<file path="config.mk">
export PLATFORM = asap7
export DESIGN_NAME = btn_debounce_flat
export DESIGN_NICKNAME = d
export VERILOG_FILES = /design/src/rtl/btn_debounce_if.sv /design/src/rtl/btn_debounce.sv /design/src/flat_wrapper.sv
export SDC_FILE = /design/constraint.sdc
export NUM_CORES = 1
export LEC_CHECK = 0
export BUFFER_PORTS_ARGS = -buffer_cell BUFx2_ASAP7_75t_R
export CAP_MARGIN = 25
export CORE_MARGIN = 3
export CORE_UTILIZATION = 40
export CORNER = BC
export CTS_CLUSTER_SIZE = 30
export DETAILED_ROUTE_END_ITERATION = 8
export PLACE_DENSITY = 0.61
export SYNTH_ARGS = -nofsm -noshare
export SYNTH_HDL_FRONTEND = slang
export SYNTH_SLANG_ARGS = --single-unit
</file>
<file path="constraint.sdc">
# times in ps, capacitances in fF
create_clock -name clk -period 380 [get_ports clk]
set_input_delay 57 -clock clk [delete_from_list [all_inputs] [get_ports clk]]
set_output_delay 57 -clock clk [all_outputs]
set_load 5 [all_outputs]
</file>
<file path="src/rtl/btn_debounce_if.sv">
// Button pin and conditioned outputs between the debouncer and user logic.
// master = the debouncer, slave = the logic that drives the pin and consumes the strobes.
interface btn_debounce_if #(
    parameter int CNT_W = 8
);
    logic             btn_in;
    logic             btn_level;
    logic             press;
    // The release strobe cannot be called "release": that is a reserved word in SystemVerilog.
    logic             release_stb;
    logic             long_press;
    logic             held;
    logic [CNT_W-1:0] press_count;

    modport master (
        input  btn_in,
        output btn_level, press, release_stb, long_press, held, press_count
    );

    modport slave (
        output btn_in,
        input  btn_level, press, release_stb, long_press, held, press_count
    );
endinterface

</file>
<file path="src/rtl/btn_debounce.sv">
// Push-button conditioner: 2-flop synchroniser, counter-based debounce FSM,
// press/release/long-press strobes and a wrapping press counter.
module btn_debounce #(
    parameter int DEBOUNCE_CYCLES = 1000000,
    parameter int LONG_CYCLES     = 100000000,
    parameter bit ACTIVE_HIGH     = 1'b1,
    parameter int CNT_W           = 8
) (
    input  logic           clk,
    input  logic           rst_n,
    btn_debounce_if.master bus
);

    localparam int DB_W   = $clog2(DEBOUNCE_CYCLES);
    localparam int LONG_W = $clog2(LONG_CYCLES);

    localparam logic [DB_W-1:0]   DB_ONE   = DB_W'(1);
    localparam logic [DB_W-1:0]   DB_LAST  = DB_W'(DEBOUNCE_CYCLES - 1);
    // Firing when the count is about to become LONG_CYCLES-1 puts long_press
    // exactly DEBOUNCE_CYCLES+LONG_CYCLES edges after the pin change is captured.
    localparam logic [LONG_W-1:0] LONG_ARM = LONG_W'(LONG_CYCLES - 2);

    typedef enum logic [1:0] {
        RELEASED,
        DB_PRESS,
        PRESSED,
        DB_RELEASE
    } state_t;

    logic raw;
    logic s1, s2;

    state_t           state, state_nxt;
    logic [DB_W-1:0]   db_cnt, db_nxt;
    logic [LONG_W-1:0] long_cnt, long_nxt;
    logic              fired, fired_nxt;
    logic              level, level_nxt;
    logic              held, held_nxt;
    logic              press, press_nxt;
    logic              rel, rel_nxt;
    logic              long_p, long_p_nxt;
    logic [CNT_W-1:0]  count, count_nxt;

    assign raw = ACTIVE_HIGH ? bus.btn_in : ~bus.btn_in;

    // NOTE: sequential state uses non-blocking assignments so every flop
    // samples the pre-edge value of its neighbours (s2 must see the old s1).
    always_ff @(posedge clk or negedge rst_n) begin
        if (!rst_n) begin
            s1 <= 1'b0;
            s2 <= 1'b0;
        end else begin
            s1 <= raw;
            s2 <= s1;
        end
    end

    always_ff @(posedge clk or negedge rst_n) begin
        if (!rst_n) begin
            state <= RELEASED;
        end else begin
            state <= state_nxt;
        end
    end

    always_ff @(posedge clk or negedge rst_n) begin
        if (!rst_n) begin
            db_cnt   <= '0;
            long_cnt <= '0;
            fired    <= 1'b0;
            level    <= 1'b0;
            held     <= 1'b0;
            press    <= 1'b0;
            rel      <= 1'b0;
            long_p   <= 1'b0;
            count    <= '0;
        end else begin
            db_cnt   <= db_nxt;
            long_cnt <= long_nxt;
            fired    <= fired_nxt;
            level    <= level_nxt;
            held     <= held_nxt;
            press    <= press_nxt;
            rel      <= rel_nxt;
            long_p   <= long_p_nxt;
            count    <= count_nxt;
        end
    end

    always_comb begin
        // NOTE: every signal gets a default before any branch so no path can
        // leave it unassigned and infer a latch; strobes default low.
        state_nxt  = state;
        db_nxt     = db_cnt;
        long_nxt   = long_cnt;
        fired_nxt  = fired;
        level_nxt  = level;
        held_nxt   = held;
        count_nxt  = count;
        press_nxt  = 1'b0;
        rel_nxt    = 1'b0;
        long_p_nxt = 1'b0;

        // Long-press timing keeps running through a pending (possibly rejected) release.
        if ((state == PRESSED || state == DB_RELEASE) && !fired) begin
            long_nxt = long_cnt + LONG_W'(1);
            if (long_cnt == LONG_ARM) begin
                long_p_nxt = 1'b1;
                held_nxt   = 1'b1;
                fired_nxt  = 1'b1;
            end
        end

        case (state)
            RELEASED: begin
                if (s2) begin
                    state_nxt = DB_PRESS;
                    db_nxt    = DB_ONE;
                end
            end
            DB_PRESS: begin
                if (!s2) begin
                    state_nxt = RELEASED;
                    db_nxt    = '0;
                end else if (db_cnt == DB_LAST) begin
                    state_nxt = PRESSED;
                    level_nxt = 1'b1;
                    press_nxt = 1'b1;
                    count_nxt = count + CNT_W'(1);
                    long_nxt  = '0;
                    fired_nxt = 1'b0;
                    db_nxt    = '0;
                end else begin
                    db_nxt = db_cnt + DB_W'(1);
                end
            end
            PRESSED: begin
                if (!s2) begin
                    state_nxt = DB_RELEASE;
                    db_nxt    = DB_ONE;
                end
            end
            DB_RELEASE: begin
                if (s2) begin
                    state_nxt = PRESSED;
                    db_nxt    = '0;
                end else if (db_cnt == DB_LAST) begin
                    // Overrides a long-press firing on this same edge: held stays low.
                    state_nxt = RELEASED;
                    level_nxt = 1'b0;
                    held_nxt  = 1'b0;
                    rel_nxt   = 1'b1;
                    db_nxt    = '0;
                end else begin
                    db_nxt = db_cnt + DB_W'(1);
                end
            end
            default: begin
                state_nxt = RELEASED;
                db_nxt    = '0;
            end
        endcase
    end

    assign bus.btn_level   = level;
    assign bus.press       = press;
    assign bus.release_stb = rel;
    assign bus.long_press  = long_p;
    assign bus.held        = held;
    assign bus.press_count = count;

endmodule
</file>
<file path="src/flat_wrapper.sv">
// flat-port wrapper written by rule: the top's interface ports become plain ports
module btn_debounce_flat 
#(
    parameter int DEBOUNCE_CYCLES = 1000000,
    parameter int LONG_CYCLES     = 100000000,
    parameter bit ACTIVE_HIGH     = 1'b1,
    parameter int CNT_W           = 8
)
  (clk, rst_n, bus_btn_in, bus_btn_level, bus_press, bus_release_stb, bus_long_press, bus_held, bus_press_count);
  btn_debounce_if #(.CNT_W(CNT_W)) bus_i ();
  input  logic clk;
  input  logic rst_n;
  input wire logic [$bits(bus_i.btn_in)-1:0] bus_btn_in;
  output wire logic [$bits(bus_i.btn_level)-1:0] bus_btn_level;
  output wire logic [$bits(bus_i.press)-1:0] bus_press;
  output wire logic [$bits(bus_i.release_stb)-1:0] bus_release_stb;
  output wire logic [$bits(bus_i.long_press)-1:0] bus_long_press;
  output wire logic [$bits(bus_i.held)-1:0] bus_held;
  output wire logic [$bits(bus_i.press_count)-1:0] bus_press_count;
  assign bus_i.btn_in = bus_btn_in;
  assign bus_btn_level = bus_i.btn_level;
  assign bus_press = bus_i.press;
  assign bus_release_stb = bus_i.release_stb;
  assign bus_long_press = bus_i.long_press;
  assign bus_held = bus_i.held;
  assign bus_press_count = bus_i.press_count;
  btn_debounce #(.DEBOUNCE_CYCLES(DEBOUNCE_CYCLES), .LONG_CYCLES(LONG_CYCLES), .ACTIVE_HIGH(ACTIVE_HIGH), .CNT_W(CNT_W)) u_core (.clk(clk), .rst_n(rst_n), .bus(bus_i));
endmodule
</file>
Word-level counts from Yosys, hierarchy flattened:

Cells that the tools add are included.

* word-level logic and storage cells: 76
* register bits after elaboration: 65
* output and inout port bits: 13
* memories kept: 0
* input port bits: 3
* bits in read-only memories: 0
* latch bits: 0
* bits in writable memories: 0

* add/subtract/negate cells: 3
* shift-type cells: 0
* div/mod/pow operators: 0
* bitwise gates (word level): 0
* multipliers: 0
* magnitude comparators: 0
* equality and inequality tests: 13
* reductions and logical operators: 9
* mux-type cells: 39

Operators by type and width (number)
* $mux W27: 4
* $mux W20: 5
* $pmux W20 S4: 1
* $add A27 B1 Y27 const B: 1
* $eq A27 B27 Y1 const B: 1
* $mux W1: 21
* $add A20 B1 Y20 const B: 1
* $eq A20 B20 Y1 const B: 1
* $mux W2: 6
* $add A8 B1 Y8 const B: 1
* $pmux W2 S4: 1
* $ne A2 B1 Y1 const B: 3
* $ne A2 B2 Y1 const B: 3
* $reduce_and A5 Y1: 1
* $eq A2 B2 Y1 const B: 2
* $reduce_and A4 Y1: 1
* $ne A3 B2 Y1 const B: 1
* $ne A3 B3 Y1 const B: 1
* $reduce_and A3 Y1: 1
* $eq A2 B1 Y1 const B: 1
* $logic_not A2 Y1: 1
* $pmux W1 S2: 1
* $reduce_and A2 Y1: 1
* $reduce_bool A2 Y1: 1
* other kinds (3): 3

Depth between registers and ports, before layout:

Gate-level depths: netlist (run 1).

* word-level depth: 7
* gate-level depth with buffers: 7
* depth with buffers taken out: 5

Worst setup path after synthesis (run 1):

OpenSTA, ideal clock, no wires.

* path kind: register to register
* start: register u_core.long_cnt[4]
* end: register u_core.long_cnt[12]
* required time: 365.4 ps
* arrival: 214.1 ps
* path slack: 151.3 ps
* clock period less this slack: 228.7 ps
* stages on the path, launching flop included: 6
* path buffers: 0
* setup time: 14.6 ps
* cell sequence: DFFASRHQNx1 OR4x1 OR5x1 OR5x1 XOR2x2 AND2x2

* word-level cells in the longest chain between the ends: 5

Ends and longest elaborated chain
* start, declared: line btn_debounce.sv:35 `logic [LONG_W-1:0] long_cnt, long_nxt;`
* start signal, assigned: line btn_debounce.sv:79 `long_cnt <= long_nxt;`
* $add A27 B1 Y27 *: line btn_debounce.sv:106 `long_nxt = long_cnt + LONG_W'(1);`
* $mux W27 *: line btn_debounce.sv:105 `if ((state == PRESSED || state == DB_RELEASE) && !fired) begin`
* $mux W27: line btn_debounce.sv:125 `end else if (db_cnt == DB_LAST) begin`
* $mux W27: line btn_debounce.sv:122 `if (!s2) begin`
* $mux W27 *: line btn_debounce.sv:114 `case (state)`
* via u_core.long_nxt[12]: line btn_debounce.sv:35

Mark *: on every way through the listed nets, which the timed path passes. The rest lies on a longest branch.
A chain may end at the register's enable or synchronous reset.

Final worst setup path (run 1):

* start: register u_core.db_cnt[0]
* end: register u_core.long_cnt[21]

* word-level cells in the longest chain between the ends: 4

Ends and longest elaborated chain
* start, declared: line btn_debounce.sv:34 `logic [DB_W-1:0] db_cnt, db_nxt;`
* start signal, assigned: line btn_debounce.sv:78 `db_cnt <= db_nxt;`
* $eq A20 B20 Y1: line btn_debounce.sv:125
* $mux W27: line btn_debounce.sv:125
* $mux W27: line btn_debounce.sv:122
* $mux W27: line btn_debounce.sv:114
* via u_core.long_nxt[21]: line btn_debounce.sv:35

The timed path passes the listed nets, and every way through them passes these cells.

==> flow_summary.toml, run 1 <==
[run]
cap_violations = 0

[floorplanning]
rows = 41
boundaryPins = 16
die_width_um = 17.46
coreArea_um2 = 126.1
start_util_pct = 41.67
fp.dieArea_um2 = 305.0
die_h_um = 17.46

[detailed_routing]
ant_nets = 0
wl_m3_um = 428
wire_per_inst_um = 1.800
dr.first_iter.drc_count = 71
wl_m2_um = 404
vias = 3486
drt_first_pass_iters = 3
finalWirelength_um = 938
drc_errors = 0
viasPerCell = 6.691
routed-wl-m4_um = 86

[timing]
tightest_slew_ps = 97.51
finalSetupTns_ps = 0
final.hold.worst_slack_ps = 8.016
rsz0062_at_grt = "false"
fin_crit_sh_pct = 67.55
period_minus_slack_ps = 256.7
setup_violations = 0
max_slew_margin_pct = 69.53
clock.fmax_mhz = 3896
clock_skew_ps = 3.536
slew_violations = 0
hold_viol_final = 0

[setup_path]
timing_worst_setup_path_type = "register to register"
worstPathRequired_ps = 421
cp.arrival_ps = 297
startpoint = "u_core.db_cnt[0]"
crit_slowest_cell = "DFFASRHQNx1"
crit_path_max_incr_delay_ps = 55
worstSetupStartpointType = "register"
r2r_slack_ps = 123
rr_worst_depth = 6
path_max_fanout = 26
critPathCapture = "u_core.long_cnt[21]"
worstReg2RegStart = "u_core.db_cnt[0]"
r2r_end = "u_core.long_cnt[21]"
path_cells = "OR4x2 > OR3x1 > OR5x1 > BUFx3 > INVx2 > NOR2x1"
cp-end-kind = "register"

[final_layout]
finalNonFillerCells = 521
diodes = 0
nets = 437
area_delta_synth_final_pct = 14.56
layout-drive-gt1-share_pct = 23.23
most-common-layout-cells = "DFFASRHQNx1 (65), TIEHIx1 (65), INVx1 (40)"

[logic_synthesis]
avgSynthCellArea_um2 = 0.1497
ys_seq_area_share_pct = 46.88
ys_ff_latch = 65
synth_cell_type_count = 36
netlist_top_cells_area = "DFFASRHQNx1 (47%), AO21x1 (4.0%), OR3x1 (4.0%)"
synth_top_area_share_pct = 46.88
synth_warnings = 1
syn-cell-area_um2 = 52.56
synthCells = 351
yosys.area.top_type = "DFFASRHQNx1"

[global_routing]
grt-ovfl-total = 0
grt_pass1_vias = 3095
grt_start_max_net_pins = 66
grt_usage_pct = 3.857
grt_pass1_wl_mm = 1.521

[place]
dp.cells = 504
portBuffers = 15
gp_congestion = 0.5274
place_hpwl_um = 664.3

[clock_tree]
clkSlewWorstSetupHoldPaths_ps = 17
cts_root_buffer = "BUFx4"
cts_hold_buf = 0
cts_tree = "done"
cts_made_buffers = 9
insertion_delay_ps = 47
postCtsSetupBuffers = 0
cts_buffer_depth = 2
htreeDepth = 3
ctsResizeCount = 0
cts.sinks = 65

[pwr]
p_leak_nw = 27.56
powerDensity_nw_per_um2 = 6198
peakVddDrop_mv = 1.687
power_uw = 373.2

[min_path]
hp-class = "primary input to register"
hold_depth = 1
hp-start = "bus_btn_in"

[outcome]
status = "finished, final reports clean"
[how the worst min path moves through the flow]
stage                end  slack (ps)
3_3_place_gp   u_core.s2          31
5_1_grt        u_core.s1           4
2_1_floorplan  u_core.s2          31
6_report       u_core.s1           8
4_1_cts        u_core.s1           6
3_5_place_dp   u_core.s2          31
[critical path: cells and delay by family (launching register included)]
family                 cells  cell delay [ps]
buffers and inverters      2               55
AND/OR/NAND/NOR            4              133
flip-flops                 1               55
[final cells by class]
cell class / instances / area [µm²]
Clock buffer: 12 / 1.502
Inverter: 41 / 1.808
Tap cell: 82 / 2.391
Tie cell: 65 / 2.843
Clock inverter: 4 / 0.2916
Sequential cell: 65 / 24.64
Timing Repair Buffer: 17 / 1.502
Fill cell: 647 / 65.92
Multi-Input combinational cell: 235 / 25.24
[through the flow]
stage | setup slack, ps | cell area (µm²) | utilization, %
3_3_place_gp | 134.3 | 58.10 | 46.06
3_5_place_dp | 130.3 | 58.10 | 46.06
5_1_grt | 115.3 | 60.22 | 47.74
2_1_floorplan | 151.3 | 55.36 | -
6_report | 123.3 | 60.22 | 47.74
4_1_cts | 126.7 | 59.89 | 47.49
[where the power goes]
group | leakage, nW | switching [mW] | internal (mW)
logic | 19.6 | 0.0193 | 0.00761
clock network | 1.41 | 0.0957 | 0.103
registers | 6.53 | 0.00292 | 0.145
[layer usage]
metal	global-route usage (%)	vias to the layer above	share of wire, %
M1	-	1333	-
M2	9.248	1999	43
M3	6.751	134	46
M4	1.619	20	9.2
M5	1.345	0	2.0
M6	0	0	0
M7	0	-	0
[cell usage after synthesis (all sizes together)]
master	count
OA21	14
OR3	25
AO211	1
NOR2	16
AND2	16
AO22	1
AND5	3
TIEHI	1
OA31	2
AOI211	2
OAI21	13
XNOR2	13
INV	41
AO21	24
AO32	1
NAND2	10
AND4	10
DFFASRHQN	65
OR4	21
AOI22	1
NOR3	4
NAND3	2
OA211	2
OR2	10
AND3	20
OR5	11
XOR2	9
AOI21	2
AO31	2
BUF	9
[kinds of logic (layout without fill, tap and decap cells)]
| logic type | after synthesis | count (layout) | synth area share, % |
|---|---|---|---|
| other cells | 1 | 65 | 0.08322 |
| simple gates | 148 | 148 | 27.16 |
| buf+inv | 50 | 74 | 5.021 |
| flops | 65 | 65 | 46.88 |
| xor+xnor | 22 | 22 | 6.796 |
| compound gates | 65 | 65 | 14.06 |
[flip-flops by register name, summed over array words and instances (netlist names)]
register / cells
u_core.bus.long_press: 1
u_core.s2: 1
u_core.bus.held: 1
u_core.bus.btn_level: 1
u_core.bus.press_count: 8
u_core.fired: 1
u_core.bus.release_stb: 1
u_core.long_cnt: 27
u_core.state: 2
u_core.s1: 1
u_core.db_cnt: 20
u_core.bus.press: 1
No activity file was read; power rests on OpenSTA's default activity.
==> run 2: changes to the inputs <==
--- a/config.mk
+++ b/config.mk
@@ -12,7 +12,7 @@
 export CORNER = BC
 export CTS_CLUSTER_SIZE = 30
 export DETAILED_ROUTE_END_ITERATION = 8
-export PLACE_DENSITY = 0.61
+export PLACE_DENSITY = 0.63
 export SYNTH_ARGS = -nofsm -noshare
 export SYNTH_HDL_FRONTEND = slang
 export SYNTH_SLANG_ARGS = --single-unit
==> constraint.sdc (replaced) <==
# times in ps, capacitances in fF
create_clock -name clk -period 210 [get_ports clk]
set_input_delay 31.5 -clock clk [delete_from_list [all_inputs] [get_ports clk]]
set_output_delay 31.5 -clock clk [all_outputs]
set_load 5 [all_outputs]
==> flow_summary.toml, run 2 (synthesis gave the netlist of run 1 again) <==
[floorplanning]
die_width_um = 17.46
fp.dieArea_um2 = 305.0
coreArea_um2 = 126.1
rows = 41
die_h_um = 17.46
start_util_pct = 41.67
boundaryPins = 16

[setup_path]
worstSetupStartpointType = "register"
path_cells = "OR4x2 > OR3x1 > OR5x1 > OR4x1 > XNOR2x2"
startpoint = "u_core.db_cnt[1]"
rr_worst_depth = 5
cp-end-kind = "register"
crit_slowest_cell = "OR5x1"
path_max_fanout = 6
cpLargestDelayFamily = "simple AND/OR/NAND/NOR gates"
r2r_end = "u_core.bus.press_count[6]"
r2r_slack_ps = -2
worstReg2RegStart = "u_core.db_cnt[1]"
timing_worst_setup_path_type = "register to register"
cp.arrival_ps = 245
crit_path_max_incr_delay_ps = 44
worstPathRequired_ps = 243
critPathBufInv = 0

[detailed_routing]
drc_errors = 0
wire_per_inst_um = 1.765
ant_nets = 0
dr.first_iter.drc_count = 95
vias = 3885
viasPerCell = 6.607
drt_first_pass_iters = 3
finalWirelength_mm = 1.038

[clock_tree]
cts_root_buffer = "BUFx4"
htreeDepth = 3
clkSlewWorstSetupHoldPaths_ps = 16
cts_made_buffers = 9
cts_buffer_depth = 2
cts_tree = "done"
cts.sinks = 65
insertion_delay_ps = 48

[place]
portBuffers = 15
gp_congestion = 0.5425
place_hpwl_um = 773.8
place_area_um2 = 63.16

[final_layout]
nets = 504
regArea_um2 = 24.64
fillerInstances = 656
largest_reg_flops = 27
area_delta_synth_final_pct = 26.49
layout-drive-gt1-share_pct = 33.79
diodes = 0
multi_input_area_um2 = 25.33
final_design_area_no_fill_um2 = 66.48
regMostFlops = "u_core.long_cnt"
most-common-layout-cells = "DFFASRHQNx1 (65), TIEHIx1 (65), BUFx3 (57)"

[pwr]
peakVddDrop_mv = 3.075
powerDensity_nw_per_um2 = 10690
p_leak_nw = 37.74
power_uw = 710.6

[global_routing]
grt_pass1_vias = 3487
grt-ovfl-total = 0
grt_start_max_net_pins = 28
grt_pass1_wl_mm = 1.692
grt_usage_pct = 4.220

[timing]
fin_ws_ps = -2.077
slew_violations = 0
tightest_slew_ps = 75.96
setup_violations = 3
clock_skew_ps = 3.792
max_slew_margin_pct = 76.26
clock.fmax_mhz = 4715
hold_viol_final = 0
fin_crit_sh_pct = 101.0
rsz0062_at_grt = "true"
period_minus_slack_ps = 212.1

[min_path]
hp-class = "primary input to async pin"

[outcome]
status = "finished, violations left"
violations = "setup timing"

[run]
cap_violations = 0
-- run 2: per-layer routing --
| metal | track usage (%) | part of all wire, % | routed length (µm) | up-vias |
|---|---|---|---|---|
| M7 | 0 | 0 | 0 | - |
| M6 | 0 | 0 | 0 | 0 |
| M5 | 1.424 | 1.9 | 20 | 0 |
| M4 | 1.092 | 6.4 | 66 | 23 |
| M1 | - | - | - | 1467 |
| M3 | 8.265 | 50 | 518 | 176 |
| M2 | 9.735 | 42 | 432 | 2219 |
-- run 2: report_power, final --
part / internal [mW] / switching [mW]
Clock: 0.216 / 0.167
Combinational: 0.0220 / 0.0404
Sequential: 0.262 / 0.00272
Total: 0.501 / 0.210
-- run 2: timing repair --
action | 4_1_cts | 5_1_grt
endpoints found under the hold margin | 21 | 0
hold buffers | 3 | 0
pin swaps | 10 | 15
resized for setup | 3 | 5
cloned | 0 | 1
setup endpoints to repair | 33 | 32
setup buffers | 4 | 5
-- run 2: how the worst max path moves through the flow --
stage,slack [ps],cells past startpoint,to
final,-2,5,u_core.bus.press_count[6]
after global routing,-7,5,u_core.bus.press_count[6]
after CTS,-3,5,u_core.bus.press_count[6]
after detailed placement,-8,6,u_core.bus.press_count[1]
after global placement,-7,5,u_core.long_cnt[12]
after floorplan,-16,6,u_core.bus.press_count[1]
-- run 2: cell type report --
type | instances | area share [%]
clock buffers | 15 | 2.807
clock inverters | 1 | 0.1096
inverters | 41 | 2.719
multi-input cells | 235 | 38.09
flip-flops and latches | 65 | 37.06
well taps | 82 | 3.596
tie cells | 65 | 4.276
repair buffers | 84 | 11.34
-- run 2: per-stage QoR --
step	worst slack, ps	utilization (%)	setup TNS [ps]	std cells	hold WS (ps)
CTS	-2.825	52.17	-6.041	582	3.490
floorplan	-15.87	-	-337.8	415	14.60
detailed placement	-7.806	50.08	-93.95	559	31.28
global route	-6.528	52.71	-44.55	588	2.604
finish	-2.077	52.71	-2.757	588	3.769
global placement	-7.070	50.08	-48.05	559	31.24
==> run 3: changes to the inputs <==
--- a/config.mk
+++ b/config.mk
@@ -5,6 +5,7 @@
 export SDC_FILE = /design/constraint.sdc
 export NUM_CORES = 1
 export LEC_CHECK = 0
+export ABC_AREA = 1
 export BUFFER_PORTS_ARGS = -buffer_cell BUFx2_ASAP7_75t_R
 export CAP_MARGIN = 25
 export CORE_MARGIN = 3
==> flow_summary.toml, run 3 <==
[outcome]
status = "finished, final reports clean"

[global_routing]
grt_usage_pct = 4.174
grt_pass1_wl_mm = 1.857
grt_pass1_vias = 3823
grt-ovfl-total = 0
grt_start_max_net_pins = 39

[setup_path]
path_cells = "NOR2x2 > NAND3x2 > NOR3x1 > INVx1 > NOR3x1 > AOI21x1"
crit_path_max_incr_delay_ps = 52
cp.arrival_ps = 232
crit_slowest_cell = "DFFASRHQNx1"
rr_worst_depth = 6
timing_worst_setup_path_type = "register to register"
path_max_fanout = 7
worstSetupStartpointType = "register"
worstReg2RegStart = "u_core.db_cnt[1]"
r2r_slack_ps = 10
cp-end-kind = "register"
r2r_end = "u_core.long_cnt[22]"
crit_top_cell = "NOR3x1"
worstPathRequired_ps = 242

[min_path]
hp-class = "primary input to register"
hp-start = "bus_btn_in"
hold_depth = 3
hold_end = "u_core.s1"

[pwr]
power_switching_share_pct = 31.04
peakVddDrop_mv = 3.809
power_frac_comb_pct = 7.1
p_int_uw = 490.9
clock_power_share_pct = 55.5
power_uw = 712.0
p_seq_share_pct = 37.5
p_sw_uw = 221.0
powerDensity_nw_per_um2 = 9808
p_leak_nw = 35.95

[final_layout]
regArea_um2 = 24.64
area_delta_synth_final_pct = 16.60
fillerInstances = 823
final_common_cell = "NOR2x1"
layout-drive-gt1-share_pct = 22.28
most-common-layout-cells = "NOR2x1 (73), NAND2x1 (67), DFFASRHQNx1 (65), TIEHIx1 (65), INVx1 (59)"
multi_input_area_um2 = 33.91
largest_reg_flops = 27
diodes = 0
regMostFlops = "u_core.long_cnt"
nets = 568

[run]
cap_violations = 0

[timing]
rsz0062_at_grt = "false"
fin_crit_sh_pct = 95.13
slew_violations = 0
tightest_slew_ps = 75.97
max_slew_margin_pct = 76.26
finalSetupTns_ps = 0
period_minus_slack_ps = 199.8
clock.fmax_mhz = 5006
fin_ws_ps = 10.23
hold_viol_final = 0
clock_skew_ps = 2.944
setup_violations = 0

[clock_tree]
cts_tree = "done"
cts_buffer_depth = 2
cts_made_buffers = 9
htreeDepth = 3
ctsResizeCount = 0
insertion_delay_ps = 47
cts_root_buffer = "BUFx4"
cts.sinks = 65
clkSlewWorstSetupHoldPaths_ps = 16

[detailed_routing]
wl_m3_um = 615
drt_first_pass_iters = 2
wl_m2_um = 422
viasPerCell = 6.000
wire_per_inst_um = 1.689
drc_errors = 0
routed-wl-m4_um = 61
finalWirelength_mm = 1.115
vias = 3960
dr.first_iter.drc_count = 110
ant_nets = 0

[logic_synthesis]
yosys.cell_count.top_type = "NOR2x1"
synth_top_area_share_pct = 39.58
synth_commonest_cells = "NOR2x1 (73), NAND2x1 (67), DFFASRHQNx1 (65)"
synth_warnings = 1
syn-cell-area_um2 = 62.26
synth_ff_type = "DFFASRHQNx1"
ys_ff_latch = 65
ys_seq_area_share_pct = 39.58
synth_cell_type_count = 29
synthCells = 456
yosys.area.top_type = "DFFASRHQNx1"
netlist_top_cells_area = "DFFASRHQNx1 (40%), NOR2x1 (10%), NAND2x1 (9.4%)"
ys_async_sr_fraction_pct = 100.0
avgSynthCellArea_um2 = 0.1365

[floorplanning]
die_h_um = 18.48
rows = 45
fp.dieArea_um2 = 341.3
coreArea_um2 = 150.9
start_util_pct = 41.26
boundaryPins = 16
die_width_um = 18.48

[place]
gp_congestion = 0.5334
post-place-ws_ps = 10.13
portBuffers = 15
place_hpwl_um = 878.2
==> run 3: cell types whose count changed in the layout (fill, tap and decap cells not counted), sizes merged, moves of 17 or more <==
cell / delta
AO21: -17
INV: +26
BUF: -43
OR3: -23
NAND2: +58
NOR2: +60
==> run 3: cells by family (layout without fill, tap and decap cells) <==
family,after synthesis,after routing,synth area share [%]
AND/OR/NAND/NOR,236,236,37.82
other,1,65,0.07026
buffers and inverters,74,124,5.878
AO/OA/AOI/OAI,53,53,9.696
XOR/XNOR,27,27,6.956
flip-flops,65,65,39.58
==> run 3: metrics by stage <==
| step | instances | utilization [%] | cell area, µm² | hold WS, ps |
|---|---|---|---|---|
| final | 660 | 48.11 | 72.59 | 5.965 |
| after global routing | 660 | 48.11 | 72.59 | 2.881 |
| after CTS | 659 | 48.01 | 72.45 | 3.553 |
| after detailed placement | 640 | 46.56 | 70.26 | 31.46 |
| after global placement | 640 | 46.56 | 70.26 | 31.18 |
| after floorplan | 520 | - | 65.06 | 14.60 |
==> run 3: repair_timing <==
action                                  4_1_cts  5_1_grt
hold buffers                                  3        0
setup buffers                                 0        1
hold endpoints to repair                     11        0
endpoints found under the setup margin        0        3
==> run 3: worst max-delay path by stage <==
stage | slack [ps] | endpoint | start | cells past startpoint
after detailed placement | 10 | u_core.db_cnt[9] | u_core.state[1] | 6
after floorplan | 1 | u_core.long_cnt[15] | u_core.db_cnt[0] | 6
after CTS | 6 | u_core.db_cnt[9] | u_core.state[1] | 6
after global routing | 1 | u_core.long_cnt[23] | u_core.db_cnt[1] | 6
final | 10 | u_core.long_cnt[22] | u_core.db_cnt[1] | 6
after global placement | 11 | u_core.db_cnt[9] | u_core.state[1] | 6
==> run 3: worst max-delay path, delay by kind of cell, from the launching register on <==
kind,cells,cell delay (ps)
buffers and inverters,1,13
AND/OR/NAND/NOR,4,96
AO/OA/AOI/OAI,1,18
flip-flops,1,52
==> run 3: area by class of cell <==
cell class / count / share of cell area [%]
Clock buffer: 13 / 2.390
Clock inverter: 3 / 0.3213
Inverter: 65 / 4.037
Multi-Input combinational cell: 316 / 46.72
Sequential cell: 65 / 33.94
Tap cell: 90 / 3.615
Tie cell: 65 / 3.916
Timing Repair Buffer: 43 / 5.061
==> run 3: metal layers <==
layer,vias up,global-route usage [%],share of wire (%)
M1,1590,-,-
M2,2219,8.610,38
M3,124,9.212,55
M4,27,1.458,5.5
M5,0,0.7581,1.3
M6,0,0,0
M7,-,0,0
==> run 3: power groups by stage <==
| stage | Sequential [mW] | Combinational [mW] | Clock [mW] |
|---|---|---|---|
| 5_1_grt | 0.267 | 0.0541 | 0.414 |
| 3_5_place_dp | 0.274 | 0.0492 | 0 |
| 6_report | 0.267 | 0.0503 | 0.395 |
| 3_3_place_gp | 0.274 | 0.0488 | 0 |
| 4_1_cts | 0.267 | 0.0505 | 0.401 |
| 2_1_floorplan | 0.275 | 0.0313 | 0 |
